$ cat src/rtl/count_day_month.sv
// Calendar day/month stage: BCD day and month registers advanced by the daily carry,
// with manual up/down setting, February sized by leap_year, and the year-carry strobe.
`timescale 1ns / 1ps

module count_day_month #(
  parameter int unsigned DIGIT_W = 4
) (
  input  logic               clk,
  input  logic               rst_n,
  input  logic               en_day,
  input  logic               up,
  input  logic               down,
  input  logic               sel_mon,
  input  logic               leap_year,
  output logic [DIGIT_W-1:0] day_unit,
  output logic [DIGIT_W-1:0] day_ten,
  output logic [DIGIT_W-1:0] mon_unit,
  output logic [DIGIT_W-1:0] mon_ten,
  output logic               en_yr
);

  logic [DIGIT_W-1:0] r_day_unit, r_day_ten, r_mon_unit, r_mon_ten;
  logic [5:0]         w_day, w_day_d, w_last, w_new_last;
  logic [3:0]         w_mon, w_mon_d;
  logic               w_manual;

  function automatic logic [5:0] last_day(input logic [3:0] m, input logic leap);
    case (m)
      4'd4, 4'd6, 4'd9, 4'd11: return 6'd30;
      4'd2:                    return leap ? 6'd29 : 6'd28;
      default:                 return 6'd31;
    endcase
  endfunction

  function automatic logic [3:0] bcd_ten(input logic [5:0] v);
    if (v >= 6'd30)      return 4'd3;
    else if (v >= 6'd20) return 4'd2;
    else if (v >= 6'd10) return 4'd1;
    else                 return 4'd0;
  endfunction

  function automatic logic [3:0] bcd_unit(input logic [5:0] v);
    return 4'(v - 6'(bcd_ten(v)) * 6'd10);
  endfunction

  // Work in binary; the registers stay BCD.
  assign w_day    = 6'(r_day_ten * 10 + r_day_unit);
  assign w_mon    = 4'(r_mon_ten * 10 + r_mon_unit);
  assign w_last   = last_day(w_mon, leap_year);
  assign w_manual = up ^ down;

  always_comb begin
    w_day_d    = w_day;
    w_mon_d    = w_mon;
    w_new_last = w_last;
    if (en_day) begin
      if (w_day < w_last) begin
        w_day_d = w_day + 6'd1;
      end else begin
        w_day_d = 6'd1;
        w_mon_d = (w_mon == 4'd12) ? 4'd1 : w_mon + 4'd1;
      end
    end else if (w_manual) begin
      if (!sel_mon) begin
        if (up) w_day_d = (w_day >= w_last) ? 6'd1 : w_day + 6'd1;
        else    w_day_d = (w_day <= 6'd1) ? w_last : w_day - 6'd1;
      end else begin
        if (up) w_mon_d = (w_mon == 4'd12) ? 4'd1 : w_mon + 4'd1;
        else    w_mon_d = (w_mon == 4'd1) ? 4'd12 : w_mon - 4'd1;
        w_new_last = last_day(w_mon_d, leap_year);
        w_day_d    = (w_day > w_new_last) ? w_new_last : w_day;
      end
    end else if (w_day > w_last) begin
      w_day_d = w_last;
    end
  end

  always_ff @(posedge clk or negedge rst_n) begin
    if (!rst_n) begin
      r_day_unit <= DIGIT_W'(1);
      r_day_ten  <= '0;
      r_mon_unit <= DIGIT_W'(1);
      r_mon_ten  <= '0;
    end else begin
      r_day_unit <= DIGIT_W'(bcd_unit(w_day_d));
      r_day_ten  <= DIGIT_W'(bcd_ten(w_day_d));
      r_mon_unit <= DIGIT_W'(bcd_unit(6'(w_mon_d)));
      r_mon_ten  <= DIGIT_W'(bcd_ten(6'(w_mon_d)));
    end
  end

  assign day_unit = r_day_unit;
  assign day_ten  = r_day_ten;
  assign mon_unit = r_mon_unit;
  assign mon_ten  = r_mon_ten;
  // Decoded from current state so the year steps on the same edge the date wraps to 01/01.
  assign en_yr    = rst_n & en_day & (w_day == w_last) & (w_mon == 4'd12);

endmodule

$ cat config.mk
export PLATFORM = ihp-sg13g2
export DESIGN_NAME = count_day_month
export DESIGN_NICKNAME = d
export VERILOG_FILES = /design/src/rtl/count_day_month.sv
export SDC_FILE = /design/constraint.sdc
export NUM_CORES = 1
export LEC_CHECK = 0
export BUFFER_PORTS_ARGS = -buffer_cell sg13g2_buf_2
export CORE_AREA = 18 18 89 109
export DETAILED_ROUTE_END_ITERATION = 8
export DIE_AREA = 0 0 107 127
export HOLD_SLACK_MARGIN = 0.02
export MAX_ROUTING_LAYER = Metal4
export PLACE_DENSITY = 0.81
export SLEW_MARGIN = 20
export SYNTH_ARGS = -nofsm -noshare
export SYNTH_HDL_FRONTEND = slang
export SYNTH_SLANG_ARGS = --single-unit
$ cat constraint.sdc
create_clock -name clk -period 2.49 [get_ports clk]
set_input_delay 0.747 -clock clk [delete_from_list [all_inputs] [get_ports clk]]
set_output_delay 0.747 -clock clk [all_outputs]
set_load 0.02 [all_outputs]
==> impl_metrics.tcl, run 1 <==
set metrics [dict create \
    fin_crit_ps 2230 \
    maxCapViolCount 0 \
    r2r_start "mon_unit[3]" \
    tightest_slew_ps 350 \
    ant_nets 0 \
    finalWirelength_um 8150 \
    numCtsBuffers 3 \
    synth_cell_types 34 \
    post-route-period-util_pct 89.6 \
    reg2reg_depth 11 \
    via_count 2494 \
    power.switching_mw 1.13 \
    die_x_um 107 \
    max_freq_mhz 448 \
    netSwitchingFraction_pct 51.1 \
    post-synth-top-count-cell "nor2_1" \
    drcViolationCount 0 \
    holdWs_ps 410 \
    r2r_slack_ps 270 \
    maxUsedRoutingLayer "Metal4" \
    htreeDepth 1 \
    clk_pin_slew_ps 40 \
    wl_per_cell_um 22.6 \
    cp-start-kind "register" \
    setup_violations 0 \
    grt_pass1_vias 2187 \
    route.metal3.wl_um 2990 \
    dieArea_mm2 0.0136 \
    hpwl_um 6580 \
    yosys.area.top_type "dfrbpq_1" \
    dr.pass1.iters 4 \
    dp_slack_ps 184 \
    final_max_slew_viol_count 0 \
    antenna_found_initial 0 \
    rsz0062_at_grt "false" \
    io_buffers 18 \
    report.final.hold_viol_count 0 \
    crit_start "mon_unit[2]" \
    synth_ff_type "dfrbpq_1" \
    cts_hold_buf 0 \
    crit_fanout 7 \
    cts_root_buf "buf_4" \
    synth_top_area_share_pct 14.4 \
    hold_class "register to register" \
    comb_power_share_pct 76.4 \
    postCtsSetupRepairBufs 0 \
    drv_fanout 0 \
    synth_common_cells "35 x nor2_1, 34 x a21oi_1, 24 x nand2_1, 24 x o21ai_1, 17 x nor3_1" \
    cts_tree "built" \
    fin_ws_ps 259 \
    clock_sinks 11 \
    rr_endpoint "day_unit[2]" \
    antenna_cells 0 \
    grt_max_degree 9 \
    drt_iter0_markers 314 \
    gp_congestion 0.633 \
    initial_utilization_pct 61.0 \
    synth_area_leaders "dfrbpq_1 14%, a21oi_1 8.2%, nor2_1 6.8%" \
    cp-endpoint "en_yr" \
    pwr-share-clk_pct 3.7 \
    core_region_area_mm2 0.00613 \
    fin_worst_skew_ps 2.37 \
    postSynthRegisterBits 11 \
    end_kind "primary output" \
    vdd_drop_max_uv 9840 \
    avgSynthCellArea_um2 11.1 \
    max_stage_delay_ps 220 \
    die_y_um 127 \
    drive_gt1_share_pct 7.22 \
    ioPinCount 24 \
    clockBufferDepth 2 \
    finalNetCount 368 \
    powerDensity_mw_per_mm2 572 \
    rows 23 \
    worstSkewPairLatency_ps 170 \
    slew_headroom_pct 86.1 \
    wl_metal4_um 567 \
    grt_pass1_wl_um 13000 \
    p_leak_nw 151 \
    timing.setup.tns_ps 0 \
    grtUsageTotal_pct 11.4 \
    viasPerCell 6.93 \
    syn_inst 336 \
    crit_required_ps 1740 \
    crit_slowest_cell "dfrbpq_1" \
    p_int_mw 1.09 \
    area_growth_pct 3.54 \
    n_tap_cell 0 \
    grt_overflow 0 \
    crit_chain "inv_1, buf_1, nand2_1, o21ai_1, nor2b_1, nand3_1, a21oi_1, buf_2" \
    yosysSeqAreaShare_pct 14.4 \
    pwr-share-seq_pct 19.9 \
    crit_type "register to primary output" \
    post_cts_resized 0 \
    status "finished, final reports clean" \
    arrival_ps 1480 \
    syn_area_mm2 0.00374 \
    ys_warn_count 1 \
    wl_metal2_um 4590 \
]
layout make-up:
class                           count  area, um^2
Tie cell                            5        36.3
Inverter                           13        70.8
Clock buffer                        3        43.5
Sequential cell                    11         539
Clock inverter                      1        5.44
Timing Repair Buffer               48         381
Multi-Input combinational cell    279        2800
Fill cell                         380        2260
per-stage QoR:
stage,cells,total power [mW],utilization [%],area (um^2)
after floorplan,340,1.83,-,3770
after global placement,356,2.08,62.4,3830
after detailed placement,356,2.10,62.4,3830
after CTS,360,2.19,63.2,3880
after global routing,360,2.41,63.2,3880
final,360,2.22,63.2,3880
critical path, delay by kind of cell (launching register included):
family	cells	cell delay, ps
compound gates	2	270
buf+inv	3	420
flops	1	220
simple gates	3	430
how the worst min path moves through the flow:
stage,start,to,slack (ps),depth (start not counted)
after CTS,day_unit[0],day_unit[0],400,3
after global placement,day_unit[0],day_unit[0],380,3
final,day_unit[0],day_unit[0],410,3
after global routing,day_unit[0],day_unit[0],440,3
after detailed placement,day_unit[0],day_unit[0],390,3
after floorplan,day_unit[0],day_unit[0],430,4
logic make-up after synthesis:
logic type / Yosys count / synth area share, %
buffers and inverters: 45 / 10.6
and+or+nand+nor: 165 / 39.5
muxes: 8 / 3.92
DFF: 11 / 14.4
xor gates and xnor gates: 16 / 6.20
AOI/OAI and AO/OA: 90 / 25.1
other: 1 / 0.194
cell usage in the layout (no fill, tap or decap):
| cell | instances |
|---|---|
| buf_1 | 30 |
| buf_4 | 3 |
| a221oi_1 | 13 |
| a22oi_1 | 10 |
| nand4_1 | 10 |
| nor2b_1 | 10 |
| xnor2_1 | 12 |
| nand2_2 | 2 |
| nor2_1 | 35 |
| mux2_1 | 7 |
| tielo | 5 |
| mux2_2 | 1 |
| nand2b_1 | 14 |
| a21oi_1 | 34 |
| and3_1 | 6 |
| a21o_2 | 1 |
| xor2_1 | 4 |
| or4_1 | 2 |
| dfrbpq_1 | 11 |
| nor3_1 | 17 |
| nand2_1 | 24 |
| nand3_1 | 14 |
| or3_1 | 1 |
| o21ai_1 | 24 |
| buf_2 | 18 |
| or2_1 | 6 |
| nor4_1 | 6 |
| a21o_1 | 7 |
| and2_1 | 13 |
| nand3b_1 | 3 |
| inv_1 | 14 |
| a21oi_2 | 1 |
| and4_1 | 2 |
routing by layer:
layer / GRT usage (%) / vias up
Metal2: 24.2 / 1144
Metal1: - / 1241
Metal3: 10.0 / 109
Metal5: - / -
Metal4: 0.176 / 0
power by group through the flow:
stage	combinational [mW]	clock (mW)	sequential (mW)
final	1.70	0.0815	0.442
after global routing	1.87	0.0897	0.452
after CTS	1.67	0.0830	0.441
after detailed placement	1.65	0	0.444
after global placement	1.63	0	0.442
after floorplan	1.39	0	0.433
registers in the layout, summed over array words and instances, names as in the netlist:
register / count
day_unit: 4
mon_unit: 4
day_ten: 2
mon_ten: 1
Power figures use the tool's default switching activity.
==> inputs of run 2 (changes only) <==
Settings changed: CELL_PAD_IN_SITES_DETAIL_PLACEMENT set to 1, CELL_PAD_IN_SITES_GLOBAL_PLACEMENT set to 1, CORE_AREA 18 18 89 109 to 18 18 100 123, DIE_AREA 0 0 107 127 to 0 0 118 141, PLACE_DENSITY 0.81 to unset, PLACE_DENSITY_LB_ADDON set to 0.1.
==> run 2 against run 1 <==
  * Non-clock buffer count rose by 7
  * Global-route usage about the same
  * Register-to-register slack barely moved
  * Largest cell class unchanged
  * Sequential power rose by 4.8%
  * Combinational power up 2%
  * Wire length is 19% higher
  * Utilization is 16 points lower
  * Power up 3.0%
  * Sequential share of layout area is 0.22 points lower
==> impl_metrics.tcl, run 2 (same netlist as run 1, synthesis figures left out) <==
set metrics [dict create \
    powerDensity_mw_per_mm2 580 \
    hpwl_um 7940 \
    final_cell_mix "36 x buf_1, 35 x nor2_1, 34 x a21oi_1, 24 x nand2_1, 24 x o21ai_1" \
    finalWirelength_um 9670 \
    post-route-util_pct 47.3 \
    fin_worst_skew_ps 0.923 \
    final_common_cell "buf_1" \
    vdd_drop_max_uv 7670 \
    wl_metal4_um 142 \
    final_max_slew_viol_count 0 \
    crit_chain "inv_1, buf_1, nand2_1, o21ai_1, nor2b_1, nand3_1, a21oi_1, buf_2" \
    timing.setup.tns_ps 0 \
    initial_utilization_pct 45.0 \
    clk_pin_slew_ps 40 \
    status "finished, final reports clean" \
    worst-path-stages 8 \
    placed_area_mm2 0.00388 \
    rsz0062_at_grt "false" \
    grt_overflow 0 \
    rr_endpoint "day_unit[1]" \
    cp_num_buf_inv 3 \
    cts_root_buf "buf_4" \
    htreeDepth 1 \
    reg2reg_depth 10 \
    rows 27 \
    drcViolationCount 0 \
    grtUsageTotal_pct 11.4 \
    max_freq_mhz 440 \
    crit_slowest_cell "dfrbpq_1" \
    drv_fanout 0 \
    wl_metal2_um 6070 \
    grt_max_degree 9 \
    dp_slack_ps 186 \
    r2r_slack_ps 260 \
    cts_tree "built" \
    final_cells 367 \
    die_y_um 141 \
    setup_violations 0 \
    clock_sinks 11 \
    io_buffers 18 \
    core_region_area_mm2 0.00833 \
    maxCapViolCount 0 \
    finalNetCount 375 \
    gp_congestion 0.563 \
    whs_endpoint "mon_unit[0]" \
    die_x_um 118 \
    r2r_start "mon_unit[2]" \
    wl_per_cell_um 26.3 \
    ioPinCount 24 \
    arrival_ps 1520 \
    dieArea_mm2 0.0166 \
    end_kind "primary output" \
    fin_crit_ps 2270 \
    fin_area_mm2 0.00394 \
    antenna_cells 0 \
    holdWs_ps 400 \
    area_growth_pct 5.23 \
    cp-start-kind "register" \
    max_stage_delay_ps 250 \
    hold_depth 1 \
    dr.pass1.iters 4 \
    p_leak_nw 247 \
    fin_ws_ps 219 \
    worstSkewPairLatency_ps 170 \
    holdCritStartpoint "mon_unit[0]" \
    crit_type "register to primary output" \
    report.final.hold_viol_count 0 \
    crit_required_ps 1740 \
    dp.cells 363 \
    crit_fanout 8 \
    via_count 2445 \
    numCtsBuffers 3 \
    crit_family "simple AND/OR/NAND/NOR gates" \
    slew_headroom_pct 84.5 \
    postCtsSetupRepairBufs 0 \
    drive_gt1_share_pct 7.63 \
    viasPerCell 6.66 \
    tightest_slew_ps 389 \
    route.metal3.wl_um 3460 \
    post-route-period-util_pct 91.2 \
    antenna_found_initial 0 \
    clockBufferDepth 2 \
    hold_class "register to register" \
    grt_pass1_wl_um 15700 \
    grt_pass1_vias 2482 \
    power_mw 2.29 \
    n_tap_cell 0 \
    drt_iter0_markers 263 \
    ant_nets 0 \
]
==> run 2: final cells by class <==
type                    count  area (um^2)
fillers                   675         4390
multi-input cells         279         2810
flip-flops and latches     11          539
repair buffers             55          434
inverters                  13         70.8
clock buffers               3         43.5
tie cells                   5         36.3
clock inverters             1         5.44
==> run 2: worst register-to-register path, stage delays in order (launching register included) <==
cell and delay, ps:
dfrbpq_1 250, inv_1 70, buf_1 190, nand2_1 220, o21ai_1 210, nand4_1 350, a21oi_1 200, nor2_1 120
a21oi_1 260, a22oi_1 130, a22oi_1 100
==> run 2: worst max path at each step <==
stage / start / end
after global placement: leap_year / day_ten[0]
after CTS: mon_unit[1] / en_yr
after detailed placement: leap_year / day_ten[0]
after floorplan: en_day / en_yr
final: mon_unit[2] / en_yr
after global routing: mon_unit[1] / en_yr
==> run 2: power breakdown <==
group	internal, mW	switching [mW]
registers	0.368	0.0950
clock network	0.0454	0.0355
logic	0.679	1.06
total	1.09	1.19
==> run 2: what timing repair did <==
| item | CTS | global route |
|---|---|---|
| hold buffers | 0 | 0 |
| gates resized for setup | 0 | 1 |
| endpoints found under the setup margin | 0 | 1 |
==> run 2: metal layers <==
| layer | up-vias | global-route usage [%] | share of wire [%] |
|---|---|---|---|
| Metal1 | 1259 | - | - |
| Metal2 | 1157 | 24.6 | 63 |
| Metal3 | 29 | 9.97 | 36 |
| Metal4 | 0 | 0 | 1.5 |
| Metal5 | - | - | 0 |
==> inputs of run 3 (changes only) <==
Settings changed: CORE_AREA 18 18 100 123 to 18 18 119 147, DIE_AREA 0 0 118 141 to 0 0 137 165, TNS_END_PERCENT set to 1.
==> run 3 against run 2 <==
  * Register-to-register slack got worse by 70 ps
  * Critical endpoint is now day_unit[2]
  * Sequential share of layout area fell by 0.081 points
  * Critical path type is now register to register
  * Non-clock buffer count rose by 3
  * Clock-buffer cell count did not move
  * Worst setup slack got worse by 33 ps
  * Die area rose by 36%
  * Hold slack improved by 18 ps
  * Sequential power barely moved
  * Highest routed layer unchanged
  * Critical path depth rose by 2
  * Final area rose by 0.60%
==> impl_metrics.tcl, run 3 (same netlist as run 1, synthesis figures left out) <==
set metrics [dict create \
    multi_input_area_mm2 0.00281 \
    worstSkewPairLatency_ps 170 \
    power.switching_mw 1.23 \
    finalWirelength_um 10600 \
    tightest_slew_ps 405 \
    grt_max_degree 9 \
    final_max_slew_viol_count 0 \
    n_tap_cell 0 \
    wl_metal2_um 6720 \
    antenna_cells 0 \
    rows 33 \
    final_cell_mix "38 x buf_1, 35 x nor2_1, 34 x a21oi_1, 24 x nand2_1, 24 x o21ai_1" \
    cts_root_buf "buf_4" \
    wl_per_cell_um 28.7 \
    ant_nets 0 \
    route.metal3.wl_um 3790 \
    seqCellArea_um2 539 \
    core_region_area_mm2 0.0125 \
    p_int_mw 1.11 \
    final_common_cell "buf_1" \
    fin_crit_ps 2300 \
    clk_pin_slew_ps 40 \
    initial_utilization_pct 29.9 \
    post-route-period-util_pct 92.5 \
    cts_hold_buf 0 \
    dr.pass1.iters 4 \
    cts_tree "built" \
    htreeDepth 1 \
    rsz0062_at_grt "false" \
    dieArea_mm2 0.0226 \
    fin_area_mm2 0.00396 \
    area_growth_pct 5.86 \
    antenna_found_initial 0 \
    grt_pass1_wl_um 16700 \
    r2r_slack_ps 190 \
    die_x_um 137 \
    final_cells 370 \
    comb_power_share_pct 76.6 \
    netSwitchingFraction_pct 52.6 \
    clock_sinks 11 \
    power_mw 2.33 \
    pwr-share-seq_pct 19.8 \
    io_buffers 18 \
    clockBufferDepth 2 \
    arrival_ps 2360 \
    timing.setup.tns_ps 0 \
    powerDensity_mw_per_mm2 589 \
    postCtsSetupRepairBufs 0 \
    slew_headroom_pct 83.9 \
    crit_type "register to register" \
    wl_metal4_um 94 \
    p_leak_nw 506 \
    via_count 2463 \
    maxCapViolCount 0 \
    grt_overflow 0 \
    numCtsBuffers 3 \
    end_kind "register" \
    drt_iter0_markers 138 \
    pwr-share-clk_pct 3.6 \
    finalNetCount 378 \
    holdWs_ps 418 \
    max_freq_mhz 434 \
    die_y_um 165 \
    grt_pass1_vias 2537 \
    cp-start-kind "register" \
    drive_gt1_share_pct 7.84 \
    hold_class "register to register" \
    gp_congestion 0.553 \
    grt_util_metal2_pct 19.5 \
    dp.cells 366 \
    report.final.hold_viol_count 0 \
    crit_required_ps 2550 \
    ioPinCount 24 \
    hpwl_um 8920 \
    post_cts_resized 0 \
    fin_worst_skew_ps 4.26 \
    vdd_drop_max_uv 3610 \
    metal3_usage_pct 7.83 \
    setup_violations 0 \
    drcViolationCount 0 \
    status "finished, final reports clean" \
    fillers 1007 \
    viasPerCell 6.66 \
    placed_area_mm2 0.00390 \
    busiest_layer "Metal2" \
    metal4_usage_pct 0 \
    drv_fanout 0 \
    crit_fanout 8 \
    grtUsageTotal_pct 8.96 \
]
-- run 3: worst max-delay path, stage by stage (launching register included) --
cell,delay (ps)
dfrbpq_1,250
inv_1,70
buf_1,170
nand2_1,220
o21ai_1,200
nand4_1,400
nand4_1,230
o21ai_1,240
and2_1,160
a221oi_1,150
a21o_1,100
-- run 3: through the flow --
| stage | util (%) | setup slack (ps) |
|---|---|---|
| 3_3_place_gp | 31.2 | 168 |
| 4_1_cts | 31.6 | 121 |
| 2_1_floorplan | - | 224 |
| 3_5_place_dp | 31.2 | 129 |
| 5_1_grt | 31.7 | 0.0779 |
| 6_report | 31.7 | 186 |
-- run 3: final timing paths --
path | start | to | depth (start not counted)
max in group asynchronous | rst_n | day_ten[0] | 2
worst min-delay path | day_unit[0] | day_unit[0] | 3
min in group asynchronous | rst_n | mon_unit[1] | 1
worst max-delay path | mon_unit[2] | day_unit[2] | 10
worst max register to register | mon_unit[2] | day_unit[2] | 10
worst min register to register | day_unit[0] | day_unit[0] | 3
-- run 3: area by class of cell --
class / instances / share of cell area (%)
Inverter: 13 / 1.78
Clock buffer: 3 / 1.10
Timing Repair Buffer: 58 / 11.5
Multi-Input combinational cell: 279 / 70.9
Clock inverter: 1 / 0.137
Tie cell: 5 / 0.915
Sequential cell: 11 / 13.6
-- run 3: power by group through the flow --
stage                     logic (mW)  registers, mW  clock network, mW
after global routing            1.98          0.475             0.0922
after global placement          1.76          0.468                  0
after CTS                       1.78          0.462             0.0857
after floorplan                 1.39          0.433                  0
after detailed placement        1.77          0.465                  0
final                           1.79          0.462             0.0833
-- run 3: per-layer routing --
metal | vias up | part of all wire, %
Metal5 | - | 0
Metal4 | 0 | 0.89
Metal3 | 17 | 36
Metal2 | 1186 | 63
Metal1 | 1260 | -
